--- src/rtl/fifo_sync_param.sv ---
// Single-clock FIFO with arbitrary depth, occupancy count, almost-full/empty thresholds,
// sticky overflow/underflow flags and a selectable first-word-fall-through read port.
module fifo_sync_param #(
  parameter int BITWIDTH  = 8,
  parameter int DEPTH     = 16,
  parameter int AFULL_TH  = 12,
  parameter int AEMPTY_TH = 2,
  parameter int FWFT      = 0,
  localparam int CW       = $clog2(DEPTH + 1)
) (
  input  logic                iClk,
  input  logic                iRstN,
  input  logic                iEnW,
  input  logic                iEnR,
  input  logic                iClr,
  input  logic [BITWIDTH-1:0] iData,
  output logic [BITWIDTH-1:0] oData,
  output logic                oFull,
  output logic                oEmpty,
  output logic                oAlmostFull,
  output logic                oAlmostEmpty,
  output logic [CW-1:0]       oCount,
  output logic                oOverflow,
  output logic                oUnderflow
);

  localparam int PW = $clog2(DEPTH);
  localparam logic [PW-1:0] LAST_PTR = PW'(DEPTH - 1);
  localparam logic [CW-1:0] FULL_CNT = CW'(DEPTH);
  localparam logic [CW-1:0] AF_CNT   = CW'(AFULL_TH);
  localparam logic [CW-1:0] AE_CNT   = CW'(AEMPTY_TH);

  logic [BITWIDTH-1:0] mem [DEPTH];
  logic [PW-1:0]       wr_ptr;
  logic [PW-1:0]       rd_ptr;
  logic [CW-1:0]       count;
  logic                wr_acc;
  logic                rd_acc;

  // Requests are qualified against the registered flags only, so no status output
  // ever depends combinationally on iEnW/iEnR.
  assign wr_acc = iEnW & ~oFull;
  assign rd_acc = iEnR & ~oEmpty;

  assign oCount       = count;
  assign oFull        = (count == FULL_CNT);
  assign oEmpty       = (count == '0);
  assign oAlmostFull  = (count >= AF_CNT);
  assign oAlmostEmpty = (count <= AE_CNT);

  // Pointers wrap by explicit compare so non-power-of-two depths never index past the array.
  always_ff @(posedge iClk or negedge iRstN) begin
    if (!iRstN) begin
      wr_ptr <= '0;
      rd_ptr <= '0;
      count  <= '0;
    end else if (iClr) begin
      wr_ptr <= '0;
      rd_ptr <= '0;
      count  <= '0;
    end else begin
      if (wr_acc) wr_ptr <= (wr_ptr == LAST_PTR) ? '0 : wr_ptr + 1'b1;
      if (rd_acc) rd_ptr <= (rd_ptr == LAST_PTR) ? '0 : rd_ptr + 1'b1;
      case ({wr_acc, rd_acc})
        2'b10:   count <= count + CW'(1);
        2'b01:   count <= count - CW'(1);
        default: count <= count;
      endcase
    end
  end

  always_ff @(posedge iClk or negedge iRstN) begin
    if (!iRstN) begin
      oOverflow  <= 1'b0;
      oUnderflow <= 1'b0;
    end else if (iClr) begin
      oOverflow  <= 1'b0;
      oUnderflow <= 1'b0;
    end else begin
      if (iEnW && oFull)  oOverflow  <= 1'b1;
      if (iEnR && oEmpty) oUnderflow <= 1'b1;
    end
  end

  // Storage is deliberately left out of reset and clear; stale words stay hidden behind oEmpty.
  always_ff @(posedge iClk) begin
    if (wr_acc && !iClr) mem[wr_ptr] <= iData;
  end

  generate
    if (FWFT == 0) begin : g_registered
      logic [BITWIDTH-1:0] data_q;

      always_ff @(posedge iClk or negedge iRstN) begin
        if (!iRstN)      data_q <= '0;
        else if (iClr)   data_q <= '0;
        else if (rd_acc) data_q <= mem[rd_ptr];
      end

      assign oData = data_q;
    end else begin : g_fwft
      assign oData = oEmpty ? '0 : mem[rd_ptr];
    end
  endgenerate

endmodule

--- config.mk ---
export PLATFORM = asap7
export DESIGN_NAME = fifo_sync_param
export DESIGN_NICKNAME = d
export VERILOG_FILES = /design/src/rtl/fifo_sync_param.sv
export SDC_FILE = /design/constraint.sdc
export NUM_CORES = 1
export LEC_CHECK = 0
export ABC_AREA = 1
export CAP_MARGIN = 20
export CORE_UTILIZATION = 60
export CORNER = WC
export DETAILED_ROUTE_END_ITERATION = 6
export DONT_BUFFER_PORTS = 1
export PLACE_DENSITY = 0.78
export SLEW_MARGIN = 25
export SYNTH_ARGS = -nofsm -noshare
export SYNTH_HDL_FRONTEND = slang
export SYNTH_SLANG_ARGS = --single-unit
--- constraint.sdc ---
# times in ps, capacitances in fF
create_clock -name iClk -period 785 [get_ports iClk]
set_input_delay 0 -clock iClk [delete_from_list [all_inputs] [get_ports iClk]]
set_output_delay 0 -clock iClk [all_outputs]
set_load 0.5 [all_outputs]
==> flow_summary.html, run 1 <==
<table>
<tr><th>Metric</th><th>Value</th></tr>
<tr><th colspan="2">Status</th></tr>
<tr><td>Outcome</td><td>completed</td></tr>
<tr><th colspan="2">Clocking</th></tr>
<tr><td>Clock tree root buffer cell</td><td>BUFx4_ASAP7_75t_R</td></tr>
<tr><td>Number of levels the H-tree was split into</td><td>4</td></tr>
<tr><td>Post-CTS Setup Bufs</td><td>0</td></tr>
<tr><td>Number of sinks on the clock net</td><td>~150</td></tr>
<tr><td>Clock buffer count from CTS</td><td>17</td></tr>
<tr><td>Later-pin clock latency in the skew report</td><td>around 130 ps</td></tr>
<tr><td>CTS tree</td><td>done</td></tr>
<tr><td>Clk buf depth</td><td>2</td></tr>
<tr><td>Hold buffer count at cts</td><td>90</td></tr>
<tr><td>Clock transition at the registers of the reported paths</td><td>~24 ps</td></tr>
<tr><td>Post-CTS sizing</td><td>0</td></tr>
<tr><th colspan="2">Floorplanning</th></tr>
<tr><td>Die H</td><td>~16 µm</td></tr>
<tr><td>Full die area</td><td>approximately 260 µm²</td></tr>
<tr><td>Starting density of the core</td><td>about three fifths</td></tr>
<tr><td>Die width</td><td>16.0 µm</td></tr>
<tr><td>Number of rows created at floorplan</td><td>just over 50</td></tr>
<tr><td>Placeable Area</td><td>between 150 and 200 µm²</td></tr>
<tr><td>Number of I/O pins</td><td>32</td></tr>
<tr><th colspan="2">Timing</th></tr>
<tr><td>Post-layout minimum cycle time</td><td>between 600 and 700 ps</td></tr>
<tr><td>Timing-limited maximum frequency</td><td>~1.6 GHz</td></tr>
<tr><td>Final Cycle Share</td><td>81.9%</td></tr>
<tr><td>Final number of setup-violating endpoints</td><td>0</td></tr>
<tr><td>Headroom to the max-slew limit</td><td>25.6%</td></tr>
<tr><td>Transition at the pin with the smallest max-transition slack</td><td>between 200 and 250 ps</td></tr>
<tr><td>RSZ-0062 raised after global routing</td><td>false</td></tr>
<tr><td>Worst clock skew on the final layout</td><td>9.69 ps</td></tr>
<tr><td>Max-slew violation total from the final report</td><td>0</td></tr>
<tr><td>TNS Setup</td><td>0 ps</td></tr>
<tr><td>Hold violation count in the final report</td><td>0</td></tr>
<tr><td>Final Hold Slack</td><td>roughly 5.1 ps</td></tr>
<tr><th colspan="2">Place</th></tr>
<tr><td>Port buffer count</td><td>0</td></tr>
<tr><td>DP Cell Count</td><td>roughly 990</td></tr>
<tr><td>Half-perimeter wire length of the detailed placement result</td><td>between 1000 and 1500 µm</td></tr>
<tr><td>Final GP Congestion</td><td>about 0.55</td></tr>
<tr><td>Area post-placement</td><td>roughly 120 µm²</td></tr>
<tr><th colspan="2">Logic synthesis</th></tr>
<tr><td>Number of unique standard cell types used by synthesis</td><td>31</td></tr>
<tr><td>Most frequent cells after synthesis</td><td>NAND2x1_ASAP7_75t_R, OAI21x1_ASAP7_75t_R, INVx1_ASAP7_75t_R, DFFHQNx1_ASAP7_75t_R, AO21x1_ASAP7_75t_R</td></tr>
<tr><td>Leading cell types by total area after synthesis</td><td>DFFHQNx1_ASAP7_75t_R, OAI21x1_ASAP7_75t_R, NAND2x1_ASAP7_75t_R, DFFASRHQNx1_ASAP7_75t_R, AO21x1_ASAP7_75t_R</td></tr>
<tr><td>Synth Area per Inst</td><td>0.129 µm²</td></tr>
<tr><td>Number of standard cells after synthesis</td><td>910</td></tr>
<tr><td>Most repeated cell in the gate-level netlist after synthesis</td><td>NAND2x1_ASAP7_75t_R</td></tr>
<tr><td>Number of warnings reported in the yosys synthesis log</td><td>1</td></tr>
<tr><td>Syn Std Cell Area</td><td>around 120 µm²</td></tr>
<tr><td>Area share of the largest cell type after synthesis</td><td>between 30% and 40%</td></tr>
<tr><td>Library cell occupying the most area in the post-synthesis netlist</td><td>DFFHQNx1_ASAP7_75t_R</td></tr>
<tr><td>Flop and latch count out of synthesis</td><td>~150</td></tr>
<tr><td>Prevailing post-synth register cell</td><td>DFFHQNx1_ASAP7_75t_R</td></tr>
<tr><td>Fraction of the yosys area taken by sequential cells</td><td>39.2%</td></tr>
<tr><td>Fraction of synthesis flops using an asynchronous set or reset pin</td><td>between 15 and 20%</td></tr>
<tr><th colspan="2">Routing</th></tr>
<tr><td>Iteration-0 DRC count of the detailed router</td><td>about 160</td></tr>
<tr><td>Total routed wire length on the M2 layer</td><td>between 700 and 800 µm</td></tr>
<tr><td>Detail Route M3 WL</td><td>1070 µm</td></tr>
<tr><td>Routed wire length on M4</td><td>approximately 230 µm</td></tr>
<tr><td>Post-Route WL</td><td>roughly 2100 µm</td></tr>
<tr><td>Number of vias after detailed routing</td><td>between 7,000 and 8,000</td></tr>
<tr><td>Mean number of vias per cell</td><td>6.78</td></tr>
<tr><td>Count of nets left with antenna violations after detail routing</td><td>0</td></tr>
<tr><td>Post-detailed-route wirelength per cell</td><td>around 1.9 µm</td></tr>
<tr><td>DRC violations left</td><td>0</td></tr>
<tr><td>Detailed-routing iteration count for the pre-antenna-repair pass</td><td>4</td></tr>
<tr><th colspan="2">Cells and area</th></tr>
<tr><td>Final antenna diode count</td><td>0</td></tr>
<tr><td>Synthesis-to-finish area growth</td><td>10.2%</td></tr>
<tr><td>Post-route cell area</td><td>129 µm²</td></tr>
<tr><td>Post-route non-filler standard cell count</td><td>between 1,000 and 1,500</td></tr>
<tr><td>Filler cell count</td><td>about 950</td></tr>
<tr><td>Share of layout cells above drive strength 1</td><td>between 20% and 30%</td></tr>
<tr><td>Number of nets in the finished design</td><td>between 1,000 and 1,500</td></tr>
<tr><th colspan="2">Worst hold path</th></tr>
<tr><td>Hold crit path type</td><td>input port to flip-flop</td></tr>
<tr><th colspan="2">Setup path</th></tr>
<tr><td>Master of the slowest instance on the critical path</td><td>DFFASRHQNx1_ASAP7_75t_R</td></tr>
<tr><td>Family of cells with the greatest summed delay on the critical path</td><td>simple AND/OR/NAND/NOR gates</td></tr>
<tr><td>Top fanout value on the critical path</td><td>5</td></tr>
<tr><td>Number of buffers and inverters on the critical path</td><td>1</td></tr>
<tr><td>Worst setup EP type</td><td>flip-flop</td></tr>
<tr><td>Worst stage delay on the critical path</td><td>about 130 ps</td></tr>
<tr><td>Worst Path Arrival</td><td>approximately 730 ps</td></tr>
<tr><td>Class of the most critical setup path</td><td>flip-flop to flip-flop</td></tr>
<tr><td>Element type at the critical path start</td><td>flip-flop</td></tr>
<tr><td>Cell breakdown of the critical path</td><td>NAND2x2 &gt; NOR2x1 &gt; AOI21x1 &gt; NOR2x1 &gt; FAx1 &gt; INVx1 &gt; FAx1 &gt; XNOR2x2 &gt; XOR2x2 &gt; OAI22x1</td></tr>
<tr><td>Critical Path RT</td><td>869 ps</td></tr>
<tr><th colspan="2">GRT</th></tr>
<tr><td>Global-route usage over all layers</td><td>a little over 10%</td></tr>
<tr><td>Global-route M4 utilization</td><td>~2.8%</td></tr>
<tr><td>Maximum number of pins on one net before global-route repair</td><td>77</td></tr>
<tr><td>M2 layer usage reported by global route</td><td>between 20% and 30%</td></tr>
<tr><td>M3 track demand over resource in global routing</td><td>a little over a fifth</td></tr>
<tr><td>Busiest layer in global routing</td><td>M2</td></tr>
<tr><td>Global-route wire length before repair</td><td>between 3000 and 4000 µm</td></tr>
<tr><td>Total global routing overflow</td><td>0</td></tr>
<tr><td>Vias in the first global route</td><td>just over 7,000</td></tr>
<tr><th colspan="2">Pwr</th></tr>
<tr><td>PD cells</td><td>5150 nW/µm²</td></tr>
<tr><td>Maximum resistive drop on vdd</td><td>roughly 2.3 mV</td></tr>
<tr><td>Total design power</td><td>about 0.67 mW</td></tr>
<tr><td>P_leak</td><td>approximately 1600 nW</td></tr>
<tr><th colspan="2">Flow run</th></tr>
<tr><td>Number of maximum-capacitance violations</td><td>0</td></tr>
</table>
[per-layer routing]
layer	share of wire, %	up-vias
M1	-	3067
M2	37	4138
M3	51	378
M4	11	36
M5	1.3	0
M6	0	0
M7	0	-
[registers in the layout (all words and copies together), names as in the netlist]
signal and flops:
oData 8, rd_ptr 4, oUnderflow 1, oOverflow 1, oCount 5, wr_ptr 4, mem 128
[cells by family (layout without fill, tap and decap cells)]
family | count (synthesis) | in the layout | share of synthesized area (%)
AO/OA/AOI/OAI | 312 | 312 | 29.1
AND/OR/NAND/NOR | 240 | 240 | 19.4
XOR/XNOR | 3 | 3 | 0.410
other | 1 | 23 | 0.0373
buffers and inverters | 201 | 291 | 11.5
adder cells (fa/ha/maj) | 2 | 2 | 0.348
flip-flops | 151 | 151 | 39.2
[layout by cell type, fill, tap and decap left out, types with 6 or more instances in the layout]
master / Yosys / final
AO21x1_ASAP7_75t_R: 76 / 76
BUFx10_ASAP7_75t_R: 0 / 18
OAI21x1_ASAP7_75t_R: 149 / 149
AOI21x1_ASAP7_75t_R: 50 / 50
NOR2x1_ASAP7_75t_R: 20 / 20
BUFx2_ASAP7_75t_R: 35 / 111
AND2x2_ASAP7_75t_R: 12 / 12
TIEHIx1_ASAP7_75t_R: 1 / 23
AOI22x1_ASAP7_75t_R: 6 / 6
DFFHQNx1_ASAP7_75t_R: 128 / 128
INVx1_ASAP7_75t_R: 134 / 132
OR3x1_ASAP7_75t_R: 22 / 22
NAND2x2_ASAP7_75t_R: 21 / 21
DFFASRHQNx1_ASAP7_75t_R: 23 / 23
NAND2x1_ASAP7_75t_R: 151 / 151
OA21x2_ASAP7_75t_R: 25 / 25
INVx3_ASAP7_75t_R: 0 / 8
[worst register-to-register path, delay by kind of cell, from the launching register on]
family	cells	stage delay, ps
flip-flops	1	128
AO/OA/AOI/OAI	2	75
XOR/XNOR	2	109
adder cells (fa/ha/maj)	2	108
AND/OR/NAND/NOR	3	145
buffers and inverters	1	38
[metrics by stage]
step                      setup WS [ps]  utilization [%]
after floorplan                     191                -
after global placement              157             60.0
after detailed placement            145             60.5
after CTS                           145             66.9
after global routing                117             67.4
final                               142             67.4
[path summary, 6_finish.rpt]
check | from | to | slack [ps] | cells past startpoint
setup / recovery | oCount[2] | oCount[3] | 142 | 10
hold / removal | iData[0] | mem[10][0] | 5 | 6
setup reg to reg | oCount[2] | oCount[3] | 142 | 10
hold reg to reg | mem[11][3] | mem[11][3] | 75 | 1
max in group asynchronous | iRstN | oData[6] | 718 | 6
min in group asynchronous | iRstN | oCount[0] | 12 | 6
[where the power goes]
group | leakage (nW) | internal [mW] | switching (mW) | total [mW]
clock network | 119 | 0.113 | 0.0703 | 0.184
registers | 418 | 0.222 | 0.0180 | 0.240
logic | 1030 | 0.105 | 0.136 | 0.242
[cell type report]
| cell class | count | area (µm²) | area share, % |
|---|---|---|---|
| Clock buffer | 24 | 5.23 | 4.05 |
| Clock inverter | 8 | 0.627 | 0.485 |
| Inverter | 136 | 6.02 | 4.66 |
| Multi-Input combinational cell | 557 | 57.8 | 44.7 |
| Sequential cell | 151 | 46.0 | 35.6 |
| Tap cell | 102 | 2.97 | 2.30 |
| Tie cell | 23 | 1.01 | 0.778 |
| Timing Repair Buffer | 123 | 9.64 | 7.45 |
Note: power is estimated with default switching activity, not from simulation.
==> run 2: changes to the inputs <==
- clock period: 785 -> 620 ps (I/O delays scaled with it)
==> run 2 against run 1 <==
Against the previous run: setup slack got worse by 110 ps; power rose by 30%; die area did not move; register-to-register slack got worse by 110 ps; via count rose by 3.2%; routed wire length rose by 1.4%; clock power rose by 42%; first-iteration DRC count fell by 12%.
==> flow_summary.html, run 2 (synthesis results as in run 1) <==
<table>
<tr><th>Metric</th><th>Value</th></tr>
<tr><th colspan="2">Clocking</th></tr>
<tr><td>Clock transition at the registers of the reported paths</td><td>25 ps (was 24 ps)</td></tr>
<tr><td>Post-CTS sizing</td><td>0 (unchanged)</td></tr>
<tr><td>Clk buf depth</td><td>2 (unchanged)</td></tr>
<tr><td>Clock buffer count from CTS</td><td>17 (unchanged)</td></tr>
<tr><td>Clock tree root buffer cell</td><td>BUFx4_ASAP7_75t_R (unchanged)</td></tr>
<tr><td>Number of sinks on the clock net</td><td>151 (unchanged)</td></tr>
<tr><td>Later-pin clock latency in the skew report</td><td>123 ps (was 126 ps)</td></tr>
<tr><td>CTS tree</td><td>done (unchanged)</td></tr>
<tr><td>Number of levels the H-tree was split into</td><td>4 (unchanged)</td></tr>
<tr><th colspan="2">Routing</th></tr>
<tr><td>Iteration-0 DRC count of the detailed router</td><td>137 (was 155)</td></tr>
<tr><td>Count of nets left with antenna violations after detail routing</td><td>0 (unchanged)</td></tr>
<tr><td>Number of vias after detailed routing</td><td>7,863 (was 7,619)</td></tr>
<tr><td>Mean number of vias per cell</td><td>6.87 (was 6.78)</td></tr>
<tr><td>Post-detailed-route wirelength per cell</td><td>1.86 µm (was 1.87 µm)</td></tr>
<tr><td>DRC violations left</td><td>0 (unchanged)</td></tr>
<tr><td>Post-Route WL</td><td>2140 µm (was 2110 µm)</td></tr>
<tr><td>Detailed-routing iteration count for the pre-antenna-repair pass</td><td>4 (unchanged)</td></tr>
<tr><th colspan="2">Place</th></tr>
<tr><td>Final GP Congestion</td><td>0.537 (was 0.545)</td></tr>
<tr><td>Port buffer count</td><td>0 (unchanged)</td></tr>
<tr><td>Worst slack, placed</td><td>30.9 ps (was 145 ps)</td></tr>
<tr><td>Half-perimeter wire length of the detailed placement result</td><td>1320 µm (was 1350 µm)</td></tr>
<tr><th colspan="2">Timing</th></tr>
<tr><td>Worst clock skew on the final layout</td><td>8.68 ps (was 9.69 ps)</td></tr>
<tr><td>Final Cycle Share</td><td>95.6% (was 81.9%)</td></tr>
<tr><td>Hold violation count in the final report</td><td>0 (unchanged)</td></tr>
<tr><td>RSZ-0062 raised after global routing</td><td>false (unchanged)</td></tr>
<tr><td>Max-slew violation total from the final report</td><td>0 (unchanged)</td></tr>
<tr><td>Worst Setup Slack, final</td><td>27.5 ps (was 142 ps)</td></tr>
<tr><td>Timing-limited maximum frequency</td><td>1.69 GHz (was 1.55 GHz)</td></tr>
<tr><td>Post-layout minimum cycle time</td><td>593 ps (was 643 ps)</td></tr>
<tr><td>Transition at the pin with the smallest max-transition slack</td><td>226 ps (was 238 ps)</td></tr>
<tr><td>TNS Setup</td><td>0 ps (unchanged)</td></tr>
<tr><td>Final number of setup-violating endpoints</td><td>0 (unchanged)</td></tr>
<tr><td>Headroom to the max-slew limit</td><td>29.3% (was 25.6%)</td></tr>
<tr><th colspan="2">Pwr</th></tr>
<tr><td>PD cells</td><td>6590 nW/µm² (was 5150 nW/µm²)</td></tr>
<tr><td>Maximum resistive drop on vdd</td><td>3.37 mV (was 2.28 mV)</td></tr>
<tr><td>P_leak</td><td>1630 nW (was 1570 nW)</td></tr>
<tr><th colspan="2">Flow run</th></tr>
<tr><td>Number of maximum-capacitance violations</td><td>0 (unchanged)</td></tr>
<tr><th colspan="2">Worst hold path</th></tr>
<tr><td>Depth of the worst hold-timing path</td><td>6 (unchanged)</td></tr>
<tr><td>End of the worst hold path</td><td>mem[11][7] (was mem[10][0])</td></tr>
<tr><td>Startpoint of the most critical hold path</td><td>iData[7] (was iData[0])</td></tr>
<tr><td>Hold crit path type</td><td>input port to flip-flop (unchanged)</td></tr>
<tr><th colspan="2">Setup path</th></tr>
<tr><td>Element type at the critical path start</td><td>flip-flop (unchanged)</td></tr>
<tr><td>Critical Path RT</td><td>710 ps (was 869 ps)</td></tr>
<tr><td>Top fanout value on the critical path</td><td>6 (was 5)</td></tr>
<tr><td>Worst setup EP type</td><td>flip-flop (unchanged)</td></tr>
<tr><td>Capture point of the worst reg-to-reg path</td><td>oCount[3] (unchanged)</td></tr>
<tr><td>Worst Reg-to-Reg Cells</td><td>10 (unchanged)</td></tr>
<tr><td>Class of the most critical setup path</td><td>flip-flop to flip-flop (unchanged)</td></tr>
<tr><td>FF-to-FF setup slack</td><td>27 ps (was 142 ps)</td></tr>
<tr><td>Worst Path Arrival</td><td>682 ps (was 728 ps)</td></tr>
<tr><td>Worst reg2reg path startpoint</td><td>oCount[3] (was oCount[2])</td></tr>
<tr><th colspan="2">Cells and area</th></tr>
<tr><td>Max reg flops</td><td>128 (unchanged)</td></tr>
<tr><td>Register name with the most flops</td><td>mem (unchanged)</td></tr>
<tr><td>Number of nets in the finished design</td><td>1,045 (was 1,024)</td></tr>
<tr><td>Final antenna diode count</td><td>0 (unchanged)</td></tr>
<tr><td>Commonest non-fill, non-tap cells in the layout</td><td>NAND2x1_ASAP7_75t_R, OAI21x1_ASAP7_75t_R, BUFx2_ASAP7_75t_R (was NAND2x1_ASAP7_75t_R, OAI21x1_ASAP7_75t_R, INVx1_ASAP7_75t_R)</td></tr>
<tr><td>Synthesis-to-finish area growth</td><td>12.1% (was 10.2%)</td></tr>
<tr><td>Leading cell type in the layout, fill and taps excluded</td><td>NAND2x1_ASAP7_75t_R (unchanged)</td></tr>
<tr><td>Share of layout cells above drive strength 1</td><td>23.6% (was 22.0%)</td></tr>
<tr><th colspan="2">GRT</th></tr>
<tr><td>Global-route usage over all layers</td><td>10.2% (was 10.4%)</td></tr>
<tr><td>Maximum number of pins on one net before global-route repair</td><td>77 (unchanged)</td></tr>
<tr><td>Global-route wire length before repair</td><td>3390 µm (was 3440 µm)</td></tr>
<tr><td>Total global routing overflow</td><td>0 (unchanged)</td></tr>
<tr><td>Vias in the first global route</td><td>7,014 (was 7,091)</td></tr>
<tr><th colspan="2">Floorplanning</th></tr>
<tr><td>Placeable Area</td><td>192 µm² (unchanged)</td></tr>
<tr><td>Die width</td><td>16.0 µm (unchanged)</td></tr>
<tr><td>Full die area</td><td>255 µm² (unchanged)</td></tr>
<tr><td>Starting density of the core</td><td>61.2% (unchanged)</td></tr>
<tr><td>Die H</td><td>16.0 µm (unchanged)</td></tr>
<tr><td>Number of rows created at floorplan</td><td>51 (unchanged)</td></tr>
<tr><td>Number of I/O pins</td><td>32 (unchanged)</td></tr>
<tr><th colspan="2">Status</th></tr>
<tr><td>Outcome</td><td>completed (unchanged)</td></tr>
</table>
==> run 2: worst max-delay path: stages, from the launching register on <==
cell                     delay, ps
DFFASRHQNx1_ASAP7_75t_R        135
NAND3x1_ASAP7_75t_R             61
OAI21x1_ASAP7_75t_R             23
BUFx2_ASAP7_75t_R               45
NOR2x1_ASAP7_75t_R              52
FAx1_ASAP7_75t_R                53
INVx1_ASAP7_75t_R               37
FAx1_ASAP7_75t_R                36
XNOR2x2_ASAP7_75t_R             53
XOR2x2_ASAP7_75t_R              42
OAI22x1_ASAP7_75t_R             18
==> run 2: what timing repair did <==
action,CTS,global route
endpoints found under the hold margin,174,2
endpoints found under the setup margin,0,10
hold buffers,81,2
setup buffers,0,34
==> run 2: layout make-up <==
class,instances,area [µm²]
multi-input combinational,557,57.8
sequential,151,46.0
clock inverter,4,0.569
tap,102,2.97
fill,985,60.3
clock buffer,28,6.30
tie,23,1.01
timing repair buffer,144,10.8
inverter,136,6.04
==> run 2: where the power goes <==
part,total (mW),switching (mW),internal (mW)
Combinational,0.303,0.174,0.128
Clock,0.261,0.0898,0.171
Sequential,0.302,0.0209,0.281
Total,0.866,0.284,0.580
==> run 2: per-layer routing <==
layer,vias up,wire [µm],GRT usage [%]
M7,-,0,0
M6,0,0,0
M5,2,18,1.33
M4,19,210,2.89
M3,395,1100,21.3
M2,4338,805,23.7
M1,3109,-,-
==> run 2: how the worst max path moves through the flow <==
stage              start          to  slack [ps]  depth (start not counted)
2_1_floorplan  oCount[2]   oCount[3]          26                         10
4_1_cts        oCount[3]  mem[11][6]          21                         12
3_3_place_gp   oCount[3]   oCount[3]          41                          9
3_5_place_dp   oCount[3]   oCount[3]          31                         10
5_1_grt        oCount[3]   oCount[3]          12                         10
6_report       oCount[3]   oCount[3]          27                         10
==> run 2: through the flow <==
step                cell area, µm²  power (mW)  util, %  std cells  hold slack, ps
CTS                            129       0.867     67.0       1107          0.0300
floorplan                      118       0.577        -        932           -28.2
global route                   132       0.893     68.6       1145            1.20
global placement               115       0.598     60.2        990           -27.6
finish                         132       0.866     68.6       1145            1.97
detailed placement             116       0.599     60.4        994           -27.6
==> run 3: changes to the inputs <==
- ABC_AREA: 1 -> unset
==> run 3 against run 2 <==
Against the previous run: die area fell by 9.2%; via count shrank 6.8%; combinational power fell by 4%; setup slack worse by 9.1 ps; synthesized area shrank 10%; routed wire length is 1.5% lower; critical path type unchanged; critical path depth grew 3; hold slack gained 2.2 ps.
==> flow_summary.html, run 3 <==
<table>
<tr><th>Metric</th><th>Value</th></tr>
<tr><th colspan="2">Status</th></tr>
<tr><td>Outcome</td><td>completed (unchanged)</td></tr>
<tr><th colspan="2">Place</th></tr>
<tr><td>Final GP Congestion</td><td>0.589 (was 0.537)</td></tr>
<tr><td>Half-perimeter wire length of the detailed placement result</td><td>1300 µm (was 1320 µm)</td></tr>
<tr><td>DP Cell Count</td><td>869 (was 994)</td></tr>
<tr><td>Port buffer count</td><td>0 (unchanged)</td></tr>
<tr><td>Worst slack, placed</td><td>-3.89 ps (was 30.9 ps)</td></tr>
<tr><th colspan="2">Routing</th></tr>
<tr><td>Iteration-0 DRC count of the detailed router</td><td>179 (was 137)</td></tr>
<tr><td>Detailed-routing iteration count for the pre-antenna-repair pass</td><td>4 (unchanged)</td></tr>
<tr><td>Count of nets left with antenna violations after detail routing</td><td>0 (unchanged)</td></tr>
<tr><td>Post-detailed-route wirelength per cell</td><td>2.15 µm (was 1.86 µm)</td></tr>
<tr><td>Number of vias after detailed routing</td><td>7,326 (was 7,863)</td></tr>
<tr><td>DRC violations left</td><td>0 (unchanged)</td></tr>
<tr><td>Post-Route WL</td><td>2100 µm (was 2140 µm)</td></tr>
<tr><td>Mean number of vias per cell</td><td>7.49 (was 6.87)</td></tr>
<tr><th colspan="2">Clocking</th></tr>
<tr><td>Later-pin clock latency in the skew report</td><td>125 ps (was 123 ps)</td></tr>
<tr><td>Clock transition at the registers of the reported paths</td><td>25 ps (about the same)</td></tr>
<tr><td>CTS tree</td><td>done (unchanged)</td></tr>
<tr><td>Clk buf depth</td><td>2 (unchanged)</td></tr>
<tr><td>Clock tree root buffer cell</td><td>BUFx4_ASAP7_75t_R (unchanged)</td></tr>
<tr><td>Clock buffer count from CTS</td><td>17 (unchanged)</td></tr>
<tr><td>Number of sinks on the clock net</td><td>151 (unchanged)</td></tr>
<tr><td>Number of levels the H-tree was split into</td><td>4 (unchanged)</td></tr>
<tr><th colspan="2">Timing</th></tr>
<tr><td>Final Cycle Share</td><td>97.0% (was 95.6%)</td></tr>
<tr><td>Hold violation count in the final report</td><td>0 (unchanged)</td></tr>
<tr><td>Final number of setup-violating endpoints</td><td>0 (unchanged)</td></tr>
<tr><td>Timing-limited maximum frequency</td><td>1.66 GHz (was 1.69 GHz)</td></tr>
<tr><td>Headroom to the max-slew limit</td><td>29.5% (was 29.3%)</td></tr>
<tr><td>Worst clock skew on the final layout</td><td>8.41 ps (was 8.68 ps)</td></tr>
<tr><td>Max-slew violation total from the final report</td><td>0 (unchanged)</td></tr>
<tr><td>Worst Setup Slack, final</td><td>18.4 ps (was 27.5 ps)</td></tr>
<tr><td>Post-layout minimum cycle time</td><td>602 ps (was 593 ps)</td></tr>
<tr><td>Transition at the pin with the smallest max-transition slack</td><td>225 ps (was 226 ps)</td></tr>
<tr><th colspan="2">GRT</th></tr>
<tr><td>Maximum number of pins on one net before global-route repair</td><td>67 (was 77)</td></tr>
<tr><td>Vias in the first global route</td><td>6,463 (was 7,014)</td></tr>
<tr><td>Global-route wire length before repair</td><td>3270 µm (was 3390 µm)</td></tr>
<tr><td>Total global routing overflow</td><td>0 (unchanged)</td></tr>
<tr><td>Global-route usage over all layers</td><td>11.2% (was 10.2%)</td></tr>
<tr><th colspan="2">Floorplanning</th></tr>
<tr><td>Number of rows created at floorplan</td><td>48 (was 51)</td></tr>
<tr><td>Placeable Area</td><td>171 µm² (was 192 µm²)</td></tr>
<tr><td>Full die area</td><td>232 µm² (was 255 µm²)</td></tr>
<tr><td>Die H</td><td>15.2 µm (was 16.0 µm)</td></tr>
<tr><td>Number of I/O pins</td><td>32 (unchanged)</td></tr>
<tr><td>Die width</td><td>15.2 µm (was 16.0 µm)</td></tr>
<tr><td>Starting density of the core</td><td>61.5% (was 61.2%)</td></tr>
<tr><th colspan="2">Logic synthesis</th></tr>
<tr><td>Area fraction in and, or, nand and nor cells after synthesis</td><td>25.2% (was 19.4%)</td></tr>
<tr><td>Most frequent cells after synthesis</td><td>NAND2x1_ASAP7_75t_R, DFFHQNx1_ASAP7_75t_R, AO21x1_ASAP7_75t_R, NOR2x1_ASAP7_75t_R, INVx1_ASAP7_75t_R (was NAND2x1_ASAP7_75t_R, OAI21x1_ASAP7_75t_R, INVx1_ASAP7_75t_R, DFFHQNx1_ASAP7_75t_R, AO21x1_ASAP7_75t_R)</td></tr>
<tr><td>Synth Area per Inst</td><td>0.131 µm² (was 0.129 µm²)</td></tr>
<tr><td>Syn Std Cell Area</td><td>105 µm² (was 117 µm²)</td></tr>
<tr><td>Leading cell types by total area after synthesis</td><td>DFFHQNx1_ASAP7_75t_R, NAND2x1_ASAP7_75t_R, DFFASRHQNx1_ASAP7_75t_R, AO21x1_ASAP7_75t_R, NOR2x1_ASAP7_75t_R (was DFFHQNx1_ASAP7_75t_R, OAI21x1_ASAP7_75t_R, NAND2x1_ASAP7_75t_R, DFFASRHQNx1_ASAP7_75t_R, AO21x1_ASAP7_75t_R)</td></tr>
<tr><td>Number of warnings reported in the yosys synthesis log</td><td>1 (unchanged)</td></tr>
<tr><td>Share of the synthesized area in compound gates (AO/OA/AOI/OAI)</td><td>21.3% (was 29.1%)</td></tr>
<tr><td>Adder-cell share of the synthesized area</td><td>0.389% (was 0.348%)</td></tr>
<tr><td>Most repeated cell in the gate-level netlist after synthesis</td><td>NAND2x1_ASAP7_75t_R (unchanged)</td></tr>
<tr><td>Flop and latch count out of synthesis</td><td>151 (unchanged)</td></tr>
<tr><td>Fraction of the yosys area taken by sequential cells</td><td>43.8% (was 39.2%)</td></tr>
<tr><td>Fraction of synthesis flops using an asynchronous set or reset pin</td><td>15.2% (unchanged)</td></tr>
<tr><td>Main combinational cell family by area after synthesis</td><td>simple AND/OR/NAND/NOR gates (was compound AO/OA/AOI/OAI gates)</td></tr>
<tr><td>Post-synthesis share of cell area spent on xor and xnor gates</td><td>0.763% (was 0.410%)</td></tr>
<tr><td>Number of unique standard cell types used by synthesis</td><td>33 (was 31)</td></tr>
<tr><td>Library cell occupying the most area in the post-synthesis netlist</td><td>DFFHQNx1_ASAP7_75t_R (unchanged)</td></tr>
<tr><td>Number of standard cells after synthesis</td><td>800 (was 910)</td></tr>
<tr><td>Area share of the largest cell type after synthesis</td><td>35.5% (was 31.8%)</td></tr>
<tr><td>Prevailing post-synth register cell</td><td>DFFHQNx1_ASAP7_75t_R (unchanged)</td></tr>
<tr><th colspan="2">Cells and area</th></tr>
<tr><td>Leading cell type in the layout, fill and taps excluded</td><td>NAND2x1_ASAP7_75t_R (unchanged)</td></tr>
<tr><td>Share of layout cells above drive strength 1</td><td>31.5% (was 23.6%)</td></tr>
<tr><td>Final antenna diode count</td><td>0 (unchanged)</td></tr>
<tr><td>Commonest non-fill, non-tap cells in the layout</td><td>NAND2x1_ASAP7_75t_R, DFFHQNx1_ASAP7_75t_R, AO21x1_ASAP7_75t_R, BUFx2_ASAP7_75t_R, NOR2x1_ASAP7_75t_R (was NAND2x1_ASAP7_75t_R, OAI21x1_ASAP7_75t_R, BUFx2_ASAP7_75t_R)</td></tr>
<tr><td>Register name with the most flops</td><td>mem (unchanged)</td></tr>
<tr><td>Synthesis-to-finish area growth</td><td>12.3% (was 12.1%)</td></tr>
<tr><td>Post-route non-filler standard cell count</td><td>978 (was 1,145)</td></tr>
<tr><td>Max reg flops</td><td>128 (unchanged)</td></tr>
<tr><td>Number of nets in the finished design</td><td>884 (was 1,045)</td></tr>
<tr><th colspan="2">Setup path</th></tr>
<tr><td>Critical Path RT</td><td>718 ps (was 710 ps)</td></tr>
<tr><td>Class of the most critical setup path</td><td>flip-flop to flip-flop (unchanged)</td></tr>
<tr><td>Cell breakdown of the critical path</td><td>AND4x2 &gt; NAND2x2 &gt; INVx3 &gt; OR2x2 &gt; NOR2x2 &gt; FAx1 &gt; INVx1 &gt; FAx1 &gt; INVx1 &gt; OR3x1 &gt; AO31x2 &gt; XNOR2x2 &gt; AND2x2 (was NAND3x1 &gt; OAI21x1 &gt; BUFx2 &gt; NOR2x1 &gt; FAx1 &gt; INVx1 &gt; FAx1 &gt; XNOR2x2 &gt; XOR2x2 &gt; OAI22x1)</td></tr>
<tr><td>Element type at the critical path start</td><td>flip-flop (unchanged)</td></tr>
<tr><td>Top fanout value on the critical path</td><td>4 (was 6)</td></tr>
<tr><td>Worst setup EP type</td><td>flip-flop (unchanged)</td></tr>
<tr><td>Master of the slowest instance on the critical path</td><td>DFFASRHQNx1_ASAP7_75t_R (unchanged)</td></tr>
<tr><td>Worst Path Arrival</td><td>699 ps (was 682 ps)</td></tr>
<tr><td>Worst stage delay on the critical path</td><td>89 ps (was 135 ps)</td></tr>
<tr><th colspan="2">Pwr</th></tr>
<tr><td>Fraction of power consumed by combinational cells</td><td>32.7% (was 35.0%)</td></tr>
<tr><td>Switch Pwr</td><td>0.266 mW (was 0.284 mW)</td></tr>
<tr><td>Sequential group share of total power</td><td>36.7% (was 34.9%)</td></tr>
<tr><td>Proportion of power drawn by the clock network</td><td>30.6% (was 30.1%)</td></tr>
<tr><td>Maximum resistive drop on vdd</td><td>3.34 mV (was 3.37 mV)</td></tr>
<tr><td>Internal portion of total power</td><td>0.621 mW (was 0.580 mW)</td></tr>
<tr><td>P_leak</td><td>1410 nW (was 1630 nW)</td></tr>
<tr><td>Switching power share of the total</td><td>29.9% (was 32.8%)</td></tr>
<tr><td>PD cells</td><td>7530 nW/µm² (was 6590 nW/µm²)</td></tr>
<tr><th colspan="2">Worst hold path</th></tr>
<tr><td>Hold crit path type</td><td>input port to flip-flop (unchanged)</td></tr>
<tr><th colspan="2">Flow run</th></tr>
<tr><td>Number of maximum-capacitance violations</td><td>0 (unchanged)</td></tr>
</table>
-- run 3: changes by cell type in the layout (fill, tap and decap cells not counted), moves of 13 or more --
cell	delta
AO33x2_ASAP7_75t_R	+16
AOI21x1_ASAP7_75t_R	-48
BUFx2_ASAP7_75t_R	-52
INVx1_ASAP7_75t_R	-73
NAND2x2_ASAP7_75t_R	-20
NOR2x1_ASAP7_75t_R	+56
OA211x2_ASAP7_75t_R	+36
OA21x2_ASAP7_75t_R	+32
OAI21x1_ASAP7_75t_R	-146
OR3x1_ASAP7_75t_R	-13
OR4x1_ASAP7_75t_R	+17
-- run 3: final cells by class --
| class | count | area [µm²] |
|---|---|---|
| fill | 828 | 52.8 |
| multi-input combinational | 515 | 50.2 |
| sequential | 151 | 46.0 |
| timing repair buffer | 98 | 8.11 |
| clock buffer | 28 | 6.71 |
| inverter | 63 | 2.86 |
| tap | 96 | 2.80 |
| tie | 23 | 1.01 |
| clock inverter | 4 | 0.292 |
-- run 3: worst max-delay path, delay by kind of cell (launching register included) --
kind | cells | cell delay (ps)
buffers and inverters | 3 | 78
AND/OR/NAND/NOR | 6 | 224
adder cells (fa/ha/maj) | 2 | 109
XOR/XNOR | 1 | 41
AO/OA/AOI/OAI | 1 | 32
flip-flops | 1 | 89
-- run 3: cell families after synthesis --
| kind of cell | after synthesis |
|---|---|
| and+or+nand+nor | 297 |
| adders and majority gates | 2 |
| buffers and inverters | 133 |
| AOI/OAI and AO/OA | 211 |
| other | 1 |
| xor gates and xnor gates | 5 |
| DFF | 151 |
-- run 3: final timing paths --
kind | depth (start not counted) | from | to | slack [ps]
max in group asynchronous | 6 | iRstN | wr_ptr[3] | 553
worst max-delay path | 13 | oCount[1] | oCount[3] | 18
min in group asynchronous | 6 | iRstN | oCount[2] | 17
worst min-delay path | 4 | iData[3] | mem[2][3] | 4
worst max register to register | 13 | oCount[1] | oCount[3] | 18
worst min register to register | 2 | mem[1][0] | mem[1][0] | 97
-- run 3: repair_timing --
| item | in CTS | in global routing |
|---|---|---|
| pin swaps | 1 | 3 |
| setup buffers | 1 | 4 |
| cloned | 0 | 0 |
| endpoints found under the setup margin | 1 | 1 |
| gates resized for setup | 1 | 2 |
| hold endpoints to repair | 174 | 7 |
| hold buffers | 62 | 2 |
-- run 3: metrics by stage --
| step | setup TNS (ps) | instance area, µm² | hold slack, ps | total power [mW] | utilization, % |
|---|---|---|---|---|---|
| 2_1_floorplan | -38.4 | 106 | -28.2 | 0.569 | - |
| 3_3_place_gp | 0 | 104 | -27.5 | 0.585 | 61.1 |
| 3_5_place_dp | -3.89 | 105 | -27.4 | 0.588 | 61.2 |
| 4_1_cts | 0 | 116 | 1.04 | 0.872 | 68.0 |
| 5_1_grt | -1.95 | 118 | 1.03 | 0.912 | 69.1 |
| 6_report | 0 | 118 | 4.13 | 0.889 | 69.1 |
-- run 3: layer usage --
metal | vias to the layer above | GRT usage [%] | wire, µm | share of wire (%)
M7 | - | 0 | 0 | 0
M4 | 50 | 2.47 | 254 | 12
M5 | 0 | 2.75 | 40 | 1.9
M6 | 0 | 0 | 0 | 0
M3 | 514 | 22.2 | 1030 | 49
M1 | 2777 | - | - | -
M2 | 3985 | 27.0 | 779 | 37
-- run 3: power by group through the flow --
stage / clock [mW] / combinational [mW] / sequential (mW)
4_1_cts: 0.272 / 0.274 / 0.326
5_1_grt: 0.279 / 0.304 / 0.329
2_1_floorplan: 0 / 0.239 / 0.330
6_report: 0.272 / 0.291 / 0.326
3_3_place_gp: 0 / 0.253 / 0.332
3_5_place_dp: 0 / 0.255 / 0.333
